--- src/rtl/uart_pkg.sv ---
//============================================================================
// Module : uart_pkg
// Shared UART receiver state encodings and bit-timing derivation.
// Rev    : 1.0
//============================================================================
`default_nettype none

package uart_pkg;

    typedef enum logic [2:0] {
        ST_IDLE      = 3'd0,
        ST_START     = 3'd1,
        ST_DATA      = 3'd2,
        ST_STOP      = 3'd3,
        ST_WAIT_HIGH = 3'd4
    } rx_state_t;

    // Transmitter and receiver both call these so their bit timing matches.
    function automatic int clks_per_bit(input int clk_freq, input int baud);
        return clk_freq / baud;
    endfunction

    function automatic int half_bit(input int clk_freq, input int baud);
        return clks_per_bit(clk_freq, baud) / 2;
    endfunction

endpackage

`default_nettype wire

--- src/rtl/sync_2ff.sv ---
//============================================================================
// Module : sync_2ff
// Generic two-flop synchronizer with a configurable reset value.
// Rev    : 1.0
//============================================================================
`default_nettype none

module sync_2ff #(
    parameter int               WIDTH     = 1,
    parameter logic [WIDTH-1:0] RESET_VAL = '1
) (
    input  logic             clk,
    input  logic             rst,
    input  logic [WIDTH-1:0] d,
    output logic [WIDTH-1:0] q
);

    logic [WIDTH-1:0] meta;

    always_ff @(posedge clk) begin
        if (rst) begin
            meta <= RESET_VAL;
            q    <= RESET_VAL;
        end else begin
            meta <= d;
            q    <= meta;
        end
    end

endmodule

`default_nettype wire

--- src/rtl/uart_rx.sv ---
//============================================================================
// Module : uart_rx
// 8N1 UART receiver with start/stop validation and a one-byte holding register.
// Rev    : 1.0
//============================================================================
`default_nettype none

module uart_rx #(
    parameter int CLK_FREQ = 100_000_000,
    parameter int BAUD     = 115200
) (
    input  logic       clk_i,
    input  logic       rst_i,
    input  logic       rx_i,
    output logic [7:0] data_o,
    output logic       valid_o,
    input  logic       ready_i,
    output logic       frame_err_o,
    output logic       overrun_o
);

    import uart_pkg::*;

    localparam int CLKS_PER_BIT = clks_per_bit(CLK_FREQ, BAUD);
    localparam int HALF_BIT     = half_bit(CLK_FREQ, BAUD);
    localparam int CNT_W        = $clog2(CLKS_PER_BIT);

    localparam logic [CNT_W-1:0] CNT_LAST = CNT_W'(CLKS_PER_BIT - 1);
    localparam logic [CNT_W-1:0] CNT_HALF = CNT_W'(HALF_BIT - 1);

    // Fewer than four clocks per bit leaves no room for a mid-bit sample.
    generate
        if (CLKS_PER_BIT < 4) begin : g_bad_baud
            $error("uart_rx: CLK_FREQ / BAUD must be at least 4");
        end
    endgenerate

    logic             rx_s;
    rx_state_t        state, state_n;
    logic [CNT_W-1:0] cnt, cnt_n;
    logic [2:0]       bit_idx, bit_idx_n;
    logic [7:0]       shreg, shreg_n;
    logic             byte_done;
    logic             stop_err;

    sync_2ff #(
        .WIDTH     (1),
        .RESET_VAL (1'b1)
    ) u_sync (
        .clk (clk_i),
        .rst (rst_i),
        .d   (rx_i),
        .q   (rx_s)
    );

    always_ff @(posedge clk_i) begin
        if (rst_i) begin
            state   <= ST_IDLE;
            cnt     <= '0;
            bit_idx <= '0;
            shreg   <= '0;
        end else begin
            state   <= state_n;
            cnt     <= cnt_n;
            bit_idx <= bit_idx_n;
            shreg   <= shreg_n;
        end
    end

    always_comb begin
        state_n   = state;
        cnt_n     = cnt;
        bit_idx_n = bit_idx;
        shreg_n   = shreg;
        byte_done = 1'b0;
        stop_err  = 1'b0;

        case (state)
            ST_IDLE: begin
                if (!rx_s) begin
                    state_n = ST_START;
                    cnt_n   = '0;
                end
            end

            ST_START: begin
                if (cnt == CNT_HALF) begin
                    cnt_n = '0;
                    // A start bit that is gone by mid-bit was only a glitch.
                    if (!rx_s) begin
                        state_n   = ST_DATA;
                        bit_idx_n = '0;
                    end else begin
                        state_n = ST_IDLE;
                    end
                end else begin
                    cnt_n = cnt + 1'b1;
                end
            end

            ST_DATA: begin
                if (cnt == CNT_LAST) begin
                    cnt_n     = '0;
                    shreg_n   = {rx_s, shreg[7:1]};
                    bit_idx_n = bit_idx + 3'd1;
                    if (bit_idx == 3'd7) begin
                        state_n = ST_STOP;
                    end
                end else begin
                    cnt_n = cnt + 1'b1;
                end
            end

            ST_STOP: begin
                if (cnt == CNT_LAST) begin
                    cnt_n = '0;
                    if (rx_s) begin
                        byte_done = 1'b1;
                        state_n   = ST_IDLE;
                    end else begin
                        stop_err = 1'b1;
                        state_n  = ST_WAIT_HIGH;
                    end
                end else begin
                    cnt_n = cnt + 1'b1;
                end
            end

            // A held-low line (break) must not look like a fresh start bit.
            ST_WAIT_HIGH: begin
                if (rx_s) begin
                    state_n = ST_IDLE;
                end
            end

            default: begin
                state_n = ST_IDLE;
            end
        endcase
    end

    always_ff @(posedge clk_i) begin
        if (rst_i) begin
            data_o      <= 8'h00;
            valid_o     <= 1'b0;
            frame_err_o <= 1'b0;
            overrun_o   <= 1'b0;
        end else begin
            frame_err_o <= stop_err;
            overrun_o   <= 1'b0;
            if (byte_done) begin
                // Slot is free if empty or being drained this very cycle.
                if (!valid_o || ready_i) begin
                    data_o  <= shreg;
                    valid_o <= 1'b1;
                end else begin
                    overrun_o <= 1'b1;
                end
            end else if (valid_o && ready_i) begin
                valid_o <= 1'b0;
            end
        end
    end

endmodule

`default_nettype wire

--- config.mk ---
export PLATFORM = asap7
export DESIGN_NAME = uart_rx
export DESIGN_NICKNAME = d
export VERILOG_FILES = /design/src/rtl/uart_pkg.sv /design/src/rtl/sync_2ff.sv /design/src/rtl/uart_rx.sv
export SDC_FILE = /design/constraint.sdc
export NUM_CORES = 1
export LEC_CHECK = 0
export ABC_AREA = 1
export BUFFER_PORTS_ARGS = -buffer_cell BUFx2_ASAP7_75t_R
export CAP_MARGIN = 15
export CORE_AREA = 1 1 10.7 9.9
export CORNER = TC
export DETAILED_ROUTE_END_ITERATION = 8
export DIE_AREA = 0 0 11.7 10.9
export SLEW_MARGIN = 20
export SYNTH_ARGS = -nofsm -noshare
export SYNTH_HDL_FRONTEND = slang
export SYNTH_SLANG_ARGS = --single-unit
--- constraint.sdc ---
# times in ps, capacitances in fF
create_clock -name clk_i -period 390 [get_ports clk_i]
set_clock_uncertainty 15 [all_clocks]
set_input_delay 39 -clock clk_i [delete_from_list [all_inputs] [get_ports clk_i]]
set_output_delay 39 -clock clk_i [all_outputs]
set_load 5 [all_outputs]
==> summary by stage, run 1 <==
Synthesis
Of the total synthesized cell area, the portion taken by XOR and XNOR cells is 1.48%. The count of warnings emitted by yosys is 1. The fraction of the mapped netlist area in compound gates is between 20% and 30%. Synthesis inferred 37 register bits.

The number of standard cells after synthesis is 262. Synthesis instantiated 27 different standard cells from the library. The adder-cell share of the synthesized area is 0%. Of the total synthesized cell area, the portion taken by AND, OR, NAND and NOR gates is 31.0%. The largest family of logic cells by synthesized area is simple AND/OR/NAND/NOR gates.

The synthesized netlist occupies a cell area of approximately 33 sq um. Each instance of the synthesized netlist takes up on average approximately 0.12 sq um. Summing the sequential cell areas from Yosys gives 33.1% of the chip area. The number of nets in the synthesized netlist is approximately 270.

Timing
The hold violation total from the final report is 0. Measured against its own limit, the worst slew margin works out to between 30% and 40%. Setup repair after global routing left no endpoint under its margin. After layout, the worst path uses 79.2% of the clock period.

Setup violations remaining at the end of the flow were counted as 0. The worst path in the final design needs a cycle of 309 ps, including I/O delays and setup. In the final timing run, aggregate negative setup slack is 0 ps. For this run, the top clock speed supported by timing is about 3200 MHz. Hold timing on the final database bottoms out at a slack of 6.41 ps. The number of pins with negative max-slew slack in the final report is 0. For the pin with the worst max-slew slack, the measured transition is 207 ps.

Detailed routing
The initial DRC count is 19. The pre-antenna-repair detailed-routing pass consisted of 4 iterations. The detailed router put a total of 204 um of wire on M2.

Summed over all layers, the routed wires come to 477 um. The routed length per instance is 1.39 um. Detailed routing placed a total of 231 um of wire on M3. Using the TritonRoute via totals, the vias-per-cell ratio works out to about 5.6.

The M4 wirelength from detailed routing is roughly 26 um. The total via count after detailed routing is 1,924. After detailed routing, the number of remaining DRC violations is 0. In this run the remaining antenna-violating nets after routing total 0.

CTS
The clock-pin transition on the worst setup and hold timing paths is 41 ps. The total of cells resized after clock tree synthesis is 0. The clock root buffer is BUFx2. The clock tree synthesis step divided the H-tree into 2 levels. In this run the deepest clock path goes through 2 buffers.

The number of sinks handled by clock tree synthesis is 37. Once the clock tree was built, the setup fixing pass inserted 0 buffers. The clock latency on the worst-skew pair is 55 ps. The total clock buffers created by CTS is 5. The clock tree from TritonCTS is built.

Placement
The number of buffer cells added on primary ports is 14. The congestion estimate from routability-driven global placement came to about 0.53. The half-perimeter wire length after detailed placement is 372 um.

Layout
The number of nets in the finished design is approximately 280. The number of diodes is 0. Of the cells placed in the final design, the portion with a size suffix greater than 1 is between 20% and 30%. The commonest non-fill, non-tap cell in the layout is INVx1. The library cells used most frequently in the layout, excluding fill and tap cells, are INVx1, DFFHQNx1, AOI21x1, OAI21x1, NAND2x1.

The layout-stage area growth over the synthesis result is 8.76%.

GRT
Summed over all layers, the global routing overflow is 0. The global-route wire length before repair is roughly 850 um. Entering global routing, the biggest net connects 21 pins. The via count of the first global-routing pass is 1,962.

The total routing resource utilization after global routing is slightly above 5%.

Floorplan
The initialized floorplan defines 32 standard-cell rows. The height of the die is 10.9 um. In this run the count of I/O pins placed on the die edge is 15.

The placeable core region is 83.5 sq um. The die area is 128 sq um. For this configuration, the core starts out at a cell density of 39.1%. The width of the die is 11.7 um.

Pwr
In this run switching power makes up 32.9% of total power. The design internal power is 0.000144 W. Combinational cells account for 18.0% of the total power.

The sequential share of power is 54.3%. Summed over all cells, the static leakage comes to 31.0 nW. For this design the ratio of total power to cell area is 6050 nW/um^2.

The net load switching power is between 0.00007 and 0.00008 W. The fraction of power consumed by the clock network is 27.7%. VDD sags by at most roughly 1900 uV.

Worst setup path
The data arrival at the endpoint of the critical path is 334 ps. The worst-path maximum fanout is 16. The type of the worst setup path is reg2reg.

STA classifies the critical path startpoint as a register. STA puts the critical path data required time at 415 ps. In this run the register-to-register setup slack is 81 ps. The worst setup path is captured at a register.

Min path
The min-delay analysis places its worst path in the category in2reg.

Run
Max-cap violations in this run came to 0.

Outcome
The flow ran to the end, and the final reports show no timing, DRC or antenna violations.
[cell families (layout without fill, tap and decap cells)]
| group | Yosys count | count (layout) |
|---|---|---|
| AO/OA/AOI/OAI | 71 | 71 |
| XOR/XNOR | 3 | 3 |
| buffers and inverters | 59 | 77 |
| AND/OR/NAND/NOR | 92 | 92 |
| flip-flops | 37 | 37 |
[synth_stat cells]
library cell	instances	area share, %
NOR2x1	13	3.5
BUFx2	3	0.67
OR4x2	1	0.36
INVx2	4	0.72
INVx1	46	6.2
AO21x1	7	1.9
AOI21x1	30	11
BUFx6f	5	2.2
NAND2x1	24	6.4
OR4x1	1	0.31
AND3x1	8	2.1
XNOR2x2	1	0.49
NOR3x1	1	0.49
OAI21x1	25	8.9
NAND2x2	1	0.45
XOR2x2	2	0.98
OR2x2	4	1.1
OA21x2	9	2.8
AND4x1	1	0.31
INVx4	1	0.27
NOR2x2	11	4.9
AND2x4	3	1.3
NAND3x2	1	0.89
NOR3x2	1	0.89
DFFHQNx1	37	33
AND2x2	13	3.5
NAND3x1	9	4.4
[state kept, by name (all words and copies together), names as in the netlist]
signal / cells
cnt: 10
data_o: 8
shreg: 8
bit_idx: 3
state: 3
frame_err_o: 1
overrun_o: 1
u_sync.meta: 1
u_sync.q: 1
valid_o: 1
[cell type report]
type,instances,area (sq um)
multi-input cells,166,18.5
repair buffers,18,1.33
clock buffers,6,0.437
flip-flops and latches,37,10.8
inverters,51,2.33
clock inverters,2,0.175
fillers,451,48.0
well taps,64,1.87
[worst max-delay path: stages (launching register included)]
cell and delay [ps]:
DFFHQNx1 82, NOR2x2 36, NAND3x1 41, NOR2x2 30
NAND3x2 46, OAI21x1 25, NOR2x2 14
[power groups by stage]
stage	registers, W	clock network [W]	logic [W]
2_1_floorplan	0.000121	0	0.0000340
3_3_place_gp	0.000122	0	0.0000382
3_5_place_dp	0.000122	0	0.0000383
4_1_cts	0.000116	0.0000609	0.0000390
5_1_grt	0.000117	0.0000641	0.0000407
6_report	0.000116	0.0000594	0.0000386
[per-stage QoR]
step / instance area, sq um / setup slack [ps] / utilization, % / std cells / power, W
after floorplan: 32.6 / 109 / - / 262 / 0.000155
after global placement: 34.6 / 84.5 / 41.5 / 333 / 0.000160
after detailed placement: 34.6 / 86.6 / 41.5 / 333 / 0.000160
after CTS: 35.5 / 80.7 / 42.5 / 344 / 0.000216
after global routing: 35.5 / 67.8 / 42.5 / 344 / 0.000221
final: 35.5 / 81.2 / 42.5 / 344 / 0.000214
[repair_timing]
item | in CTS | in global routing
hold buffers | 3 | 0
endpoints found under the hold margin | 2 | 0
setup endpoints to repair | 0 | 0
[final timing paths]
path / start / endpoint / cells after the start
worst max-delay path: cnt[0] / data_o[0] / 6
worst min-delay path: ready_i / overrun_o / 4
worst max register to register: cnt[0] / data_o[0] / 6
worst min register to register: u_sync.meta / u_sync.q / 1
[layer usage]
metal / up-vias / GRT usage (%) / part of all wire, %
M1: 855 / - / -
M2: 996 / 11.4 / 43
M3: 54 / 9.85 / 48
M4: 19 / 1.58 / 5.5
M5: 0 / 1.70 / 3.1
M6: 0 / 0 / 0
M7: - / 0 / 0
(Power assumes the default switching activity.)
==> inputs of run 2 (changes only) <==
==> constraint.sdc (replaced) <==
# times in ps, capacitances in fF
create_clock -name clk_i -period 301 [get_ports clk_i]
set_clock_uncertainty 15 [all_clocks]
set_input_delay 30.1 -clock clk_i [delete_from_list [all_inputs] [get_ports clk_i]]
set_output_delay 30.1 -clock clk_i [all_outputs]
set_load 5 [all_outputs]
==> run 2 against run 1 <==
  * Setup slack worse by 65 ps
  * Critical path depth stayed put
  * Largest cell class unchanged
  * Via count up 5.4%
==> summary by stage, run 2 (synthesized netlist as in run 1, its figures left out) <==
Timing
The fraction of the cycle the final worst path needs is a little over nine tenths. After layout, the worst setup slack is around 16 ps. Setup repair after global routing left no endpoint under its margin.

The worst path in the final design needs a cycle of around 280 ps, including I/O delays and setup. The number of pins with negative max-slew slack in the final report is 0. The highest attainable clock frequency is 3510 MHz. The worst pin sits at a relative slew slack of 74.0%. The count of final setup violators is 0. The hold violation total from the final report is 0.

The final-layout setup total negative slack is 0 ps. The transition at the pin with the smallest max-transition slack is 83.2 ps.

GRT
The global-route wire length before repair is 858 um. Entering global routing, the biggest net connects 21 pins. In the global route stage, overall resource usage came out at 5.16%. The via count of the first global-routing pass came to 1,961. For this run the aggregate overflow at the end of global routing stands at 0.

CTS
The longest clock path from root to sink contains 2 buffers. The H-tree was split into 2 levels. The clock latency on the worst-skew pair is 54 ps. The number of setup buffers added after CTS is 0. The hold buffer count at CTS is 5. The clock tree from TritonCTS is built. The number of sinks handled by clock tree synthesis is 37. After clock tree synthesis, the clock-pin slew on the worst setup and hold paths is 39 ps. Clock tree synthesis inserted a total of 5 buffers. In this run, post-CTS repair resized a total of 0 instances. The clock root buffer is BUFx2.

Layout
The post-layout instance count excluding filler cells is 358. In the final layout, the share of cells above drive strength 1 is 31.3%. In the final layout, the registers with the most flip-flops are cnt: 10 flops, data_o: 8 flops, shreg: 8 flops. 0 antenna diodes ended up in the layout. The register with the most flip-flops in the layout has 10 of them. Leaving out fill and tap cells, the most frequent cells in the layout are INVx1, DFFHQNx1, AOI21x1, OAI21x1. The number of nets in the finished design is approximately 300. The commonest non-fill, non-tap cell in the layout is INVx1.

Compared with the post-synthesis result, the final layout area differs by 13.6%. After routing the design area is 37.0 sq um. Counting flops per register, the top entry is cnt.

Placement
The number of buffer cells added on primary ports is 14. Counting tap cells, the placed design contains a total of 345 instances. The half-perimeter wire length after detailed placement is 384 um. The congestion estimate from routability-driven global placement came to 0.539. The area of placed instances is 35.7 sq um.

OpenSTA, run right after detailed placement, puts the worst setup slack at 23.1 ps.

Pwr
In this run the power density over the cells is between 8000 and 9000 nW/um^2. The clock network accounts for 35.0% of the total power. Summed over all nets, the switching power comes to 0.0000921 W. The leakage power of the design is 34.0 nW. The fraction of power spent switching nets is 29.3%. The sequential share of power is 47.6%. The overall power after layout is 0.000315 W.

The largest voltage drop on the vdd net is 2910 uV. Combinational logic is responsible for 17.5% of the overall power. The internal power of the cells totals between 0.0002 and 0.00025 W.

Detailed routing
Dividing the detail-routed wire length by the instance count gives 1.40 um. In the routed layout, each cell is associated on average with a via count of 5.66. The DRC violation count after routing is 0.

The total via count after detailed routing is between 2,000 and 2,500. The post-detailed-routing wire length is around 500 um. The detailed router finished its first iteration with 39 violations. The pre-antenna-repair detailed-routing pass consisted of 2 iterations. The remaining antenna violation count is 0.

Run
Across the run, the number of max-cap violations was 0.

Worst setup path
The worst register-to-register path begins at state[0]. Counting buffers and inverters, the worst setup path is 6 cells deep. Walking the worst path, the cells encountered are INVx1, AND3x1, AND2x2, NAND3x2, AND2x2, NOR2x2. The endpoint identified for the worst register-to-register timing path is data_o[2]. STA puts the critical path data arrival time at about 310 ps.

STA puts the critical path data required time at between 300 and 400 ps. The launching instance or port of the critical path is state[0]. The number of buffers and inverters on the critical path is 1. The type of element capturing the critical path is a register. The cell type group with the largest total delay on the critical path is simple AND/OR/NAND/NOR gates. Along the worst path, the maximum fanout reaches 16. The worst reg2reg path depth is 6. The worst setup path endpoint is data_o[2]. The largest stage delay on the critical path is slightly below 70 ps. By instance count, the cell type seen most on the critical path is AND2x2. The type of the worst setup path is reg2reg. Setup slack on the worst reg-to-reg path comes out at 16 ps. The slowest stage of the critical path belongs to the cell DFFHQNx1. The category of the worst setup path launch point is a register.

Min path
The class of the worst hold path is in2reg.

Floorplan
The number of top-level pins is 15. The floorplan step set the die width to 11.7 um. The floorplan step defined a die boundary enclosing 128 sq um. The core region is ~84 sq um. In this run the vertical extent of the chip is ~11 um.

In this run the core area contains 32 standard-cell rows. The starting density of the core is between 30% and 40%.

Outcome
The run finished with clean final reports.
-- run 2: cell types whose count changed in the layout (fill, tap and decap cells not counted) --
cell	change
BUFx24	+1
BUFx2	+1
BUFx3	+12
INVx5	-1
BUFx4f	+1
-- run 2: power groups by stage --
| stage | Clock (W) | Combinational (W) | Sequential, W |
|---|---|---|---|
| 3_3_place_gp | 0 | 0.0000549 | 0.000156 |
| 3_5_place_dp | 0 | 0.0000549 | 0.000156 |
| 6_report | 0.000110 | 0.0000550 | 0.000150 |
| 4_1_cts | 0.000112 | 0.0000560 | 0.000150 |
| 5_1_grt | 0.000116 | 0.0000582 | 0.000150 |
| 2_1_floorplan | 0 | 0.0000440 | 0.000157 |
-- run 2: worst min-delay path: stages --
cell and delay (ps):
BUFx2 15, BUFx2 17, BUFx2 17, OR2x2 21
-- run 2: metrics by stage --
step	util, %	hold slack [ps]
final	44.4	10.2
after global routing	44.4	6.96
after CTS	44.4	8.55
after detailed placement	42.7	31.1
after global placement	42.7	30.8
after floorplan	-	25.2
-- run 2: routing by layer --
layer / global-route usage (%) / up-vias / share of wire, % / routed length (um)
M7: 0 / - / 0 / 0
M6: 0 / 0 / 0 / 0
M5: 1.64 / 0 / 2.6 / 13
M4: 1.52 / 15 / 5.4 / 27
M3: 9.59 / 49 / 47 / 236
M2: 12.4 / 1081 / 45 / 223
M1: - / 883 / - / -
-- run 2: worst min-delay path by stage --
stage | startpoint | to | slack [ps] | cells after the start
6_report | rx_i | u_sync.meta | 10 | 4
3_5_place_dp | u_sync.meta | u_sync.q | 31 | 1
3_3_place_gp | u_sync.meta | u_sync.q | 31 | 1
4_1_cts | rx_i | u_sync.meta | 9 | 4
2_1_floorplan | rx_i | u_sync.meta | 25 | 1
5_1_grt | rx_i | u_sync.meta | 7 | 4
-- run 2: area by class of cell --
type	count	area [sq um]
Timing Repair Buffer	32	2.52
Inverter	51	2.33
Clock inverter	1	0.0729
Tap cell	64	1.87
Clock buffer	7	0.919
Multi-Input combinational cell	166	18.5
Sequential cell	37	10.8
Fill cell	434	46.5
==> inputs of run 3 (changes only) <==
--- a/config.mk
+++ b/config.mk
@@ -5,13 +5,14 @@
 export SDC_FILE = /design/constraint.sdc
 export NUM_CORES = 1
 export LEC_CHECK = 0
-export ABC_AREA = 1
+export ABC_AREA = 0
 export BUFFER_PORTS_ARGS = -buffer_cell BUFx2_ASAP7_75t_R
-export CAP_MARGIN = 15
-export CORE_AREA = 1 1 10.7 9.9
+export CAP_MARGIN = 20
+export CORE_AREA = 1 1 9.9 9.2
 export CORNER = TC
 export DETAILED_ROUTE_END_ITERATION = 8
-export DIE_AREA = 0 0 11.7 10.9
+export DIE_AREA = 0 0 10.9 10.2
+export SKIP_LAST_GASP = 1
 export SLEW_MARGIN = 20
 export SYNTH_ARGS = -nofsm -noshare
 export SYNTH_HDL_FRONTEND = slang
==> run 3 against run 2 <==
  * First-iteration DRC count fell by 49%
  * Power is 31% higher
  * Critical path depth fell by 1
  * Setup slack worse by 6.3 ps
  * Global-route usage decreased by 0.053 points
  * Register-to-register slack worse by 6 ps
  * Via count down 4.8%
  * Count of clock-buffer cells in the layout grew 1
  * Cell area decreased by 11%
  * Wire length down 12%
  * Highest routed layer unchanged
  * Sequential share of layout area increased by 3.6 points
  * Synthesized area shrank 15%
==> summary by stage, run 3 <==
Synthesis
The most repeated cell in the gate-level netlist after synthesis is INVx1. Ranked by total cell area, the synthesized netlist is headed by DFFHQNx1, NAND2x1, OA211x2. The number of nets in the synthesized netlist is 234.

In this run, synthesis produced a sequential element count of 37. The fraction of synthesis flops using an asynchronous set or reset pin is 0%. The proportion of netlist area held by the largest area contributor is 38.9%. Counting every instance in the synthesized netlist gives 230. DFFHQNx1 takes more of the synthesized area than any other cell. After synthesis the cells add up to 27.7 sq um. Averaged over all synthesized cells, the footprint is 0.121 sq um.

The count of warnings emitted by yosys is 1. The primary flip-flop cell chosen by synthesis mapping is DFFHQNx1. Summing the sequential cell areas from Yosys gives 38.9% of the chip area. The commonest cells after synthesis are INVx1, DFFHQNx1, NAND2x1, OA211x2, NOR2x1. The synthesized netlist contains 29 unique library cells.

Worst setup path
The worst setup path is of the reg2reg kind. Measured in cells, the most critical reg-to-reg path has a length of 5. Data on the critical path arrives at its endpoint at ~320 ps. The critical path contains buffers and inverters numbering 0 combined. The required arrival time at the worst endpoint is 329 ps. By instance count, the cell type seen most on the critical path is OR4x1. The setup check on the worst reg-to-reg path leaves a slack of 10 ps. The worst-path maximum fanout is 5. The critical path goes through OR5x2, OR4x1, OR4x1, AO21x1, NAND2x2. The largest stage delay on the critical path is 71 ps. The category of the worst setup path launch point is a register. The worst setup path is captured at a register.

The worst register-to-register path ends at cnt[9]. The slowest stage of the critical path belongs to the cell DFFHQNx1. The worst register-to-register path begins at cnt[4]. In this design, the largest share of critical-path delay is due to simple AND/OR/NAND/NOR gates.

CTS
After clock tree synthesis, the setup repair step added 0 buffers. Once the clock tree was built, the resizer swapped 0 gates to a different size. The total clock buffers created by CTS is 5. The number of sinks handled by clock tree synthesis is 37. The clock latency on the worst-skew pair is 54 ps.

The clock tree from TritonCTS is built. The clock-pin transition on the worst setup and hold timing paths is 38 ps. In this run the clock root is driven by a BUFx2. The hold buffer count at CTS is 5. The buffer levels on the longest clock path is 2. The H-tree depth is 2.

Floorplan
The height of the die is 10.2 um. The core region is 71.7 sq um. For this configuration, the core starts out at a cell density of around two fifths.

Row generation in the floorplan step produced 30 rows. The die is 10.9 um wide. The number of top-level pins is 15. The die covers 111 sq um.

GRT
The total overflow left after global routing is 0. The total routing resource utilization after global routing is 5.10%. Entering global routing, the biggest net connects 20 pins. The via count of the first global-routing pass came to 1,692.

The first global-routing pass estimated roughly 740 um of wire.

Layout
The area growth from synthesis to layout is 18.9%. The share of post-route cells with drive strength above 1 is 35.0%. Ranked by flip-flop count, first place goes to cnt. The summed area of non-filler cells in the final layout is 33.0 sq um. The largest registers in the layout are cnt: 10 flops, data_o: 8 flops, shreg: 8 flops. The number of flip-flops under the largest register name is 10. The number of diodes is 0. Leaving out fill and tap cells, the most frequent cell in the layout is INVx1. For this run, the share of the core covered by cells in the final layout is 46.0%. The number of nets in the finished design is 269.

In the layout the commonest cells are INVx1, DFFHQNx1, NAND2x1, BUFx2.

Min path
In this run the most critical hold path is launched from ready_i. The tightest min-delay check is of the in2reg type. The hold-critical path depth is 5.

The worst min-delay path endpoint is overrun_o.

Timing
The count of final setup violators is 0. The clock period could shrink to 291 ps. The number of pins with negative max-slew slack in the final report is 0. The worst path meets setup with 9.86 ps of slack. The final critical path takes up 96.7% of the cycle.

The transition at the pin with the smallest max-transition slack is 111 ps. Setup repair after global routing left no endpoint under its margin. The hold violation total from the final report is 0. The remaining max-slew budget at the tightest pin is 65.4%. Static timing analysis puts the maximum clock frequency at 3430 MHz.

Placement
The number of buffer cells added on primary ports is 14. The half-perimeter wire length after detailed placement is around 320 um. The area of placed instances is 31.3 sq um.

Timing analysis after detailed placement gives a worst setup slack of between 10 and 15 ps. The last weighted congestion value of the routability-driven placer is 0.568.

Outcome
The flow ran to the end, and the final reports show no timing, DRC or antenna violations.

Detailed routing
The detailed-router iteration count before antenna repair is 4. The initial DRC count is 20. The M2 wire length is 214 um. The routed length per instance is between 1 and 1.5 um.

In the routed design, unresolved DRC markers number 0. The sum of M3 wire segment lengths after detailed routing is 187 um. For this block, the routed nets add up to 439 um of wire. The total via count after detailed routing is 1,931.

In this run the remaining antenna-violating nets after routing total 0. Wire segments on M4 add up to 25 um in the final route. The average vias per placed instance is 5.92.

Run
The number of violations of the max-capacitance limit is 0.

Pwr
Dividing total power by cell area gives a power density of around 12,000 nW/um^2. The analysis attributes to cell leakage a power of around 33 nW. IR analysis of the VDD net gives a maximum drop of ~3200 uV.
==> run 3: cell types whose count changed in the layout (fill, tap and decap cells not counted), moves of 9 or more <==
cell | previous run | this run
AND2x2 | 13 | 3
OA211x2 | 0 | 18
NOR2x2 | 11 | 0
OAI21x1 | 25 | 4
OR3x1 | 0 | 16
NAND3x1 | 9 | 0
AOI21x1 | 30 | 3
==> run 3: kinds of logic (layout without fill, tap and decap cells) <==
| group | Yosys count | count (layout) | synth area share [%] |
|---|---|---|---|
| DFF | 37 | 37 | 38.9 |
| buffers and inverters | 52 | 88 | 10.7 |
| AOI/OAI and AO/OA | 49 | 49 | 18.9 |
| and+or+nand+nor | 91 | 91 | 30.9 |
| xor gates and xnor gates | 1 | 1 | 0.578 |
==> run 3: layer usage <==
metal,GRT usage (%),vias to the layer above,share of wire [%]
M1,-,829,-
M2,12.9,1010,49
M3,8.88,80,43
M4,1.46,12,5.7
M5,1.68,0,2.7
M6,0,0,0
M7,0,-,0
==> run 3: final cells by class <==
type,count,area [sq um]
well taps,60,1.75
inverters,41,1.79
fillers,380,38.8
multi-input cells,141,14.1
repair buffers,39,3.25
flip-flops and latches,37,10.8
clock buffers,8,1.31
==> run 3: metrics by stage <==
step / setup TNS (ps) / cells / total power [W] / hold slack, ps
5_1_grt: 0 / 326 / 0.000424 / 8.65
3_5_place_dp: 0 / 313 / 0.000280 / 31.1
3_3_place_gp: 0 / 313 / 0.000280 / 31.0
6_report: 0 / 326 / 0.000412 / 10.1
2_1_floorplan: -1.40 / 230 / 0.000261 / 22.8
4_1_cts: 0 / 326 / 0.000414 / 8.61
==> run 3: worst max path at each step <==
stage,slack (ps),depth (start not counted),startpoint,end
final,10,5,cnt[4],cnt[9]
after global routing,3,5,cnt[4],cnt[9]
after CTS,10,5,cnt[4],cnt[9]
after detailed placement,11,5,cnt[4],cnt[9]
after global placement,13,5,cnt[4],cnt[9]
after floorplan,-1,5,cnt[4],cnt[9]
==> run 3: power breakdown <==
| part | internal (W) | switching [W] | leakage [nW] | total (W) |
|---|---|---|---|---|
| Clock | 0.0000859 | 0.0000518 | 1.84 | 0.000138 |
| Combinational | 0.0000502 | 0.0000602 | 23.2 | 0.000110 |
| Sequential | 0.000155 | 0.00000899 | 8.11 | 0.000164 |
==> run 3: tightest hold or removal path: stages <==
cell and delay (ps):
BUFx2 13, BUFx2 17, BUFx2 18, OR4x1 14
INVx1 6
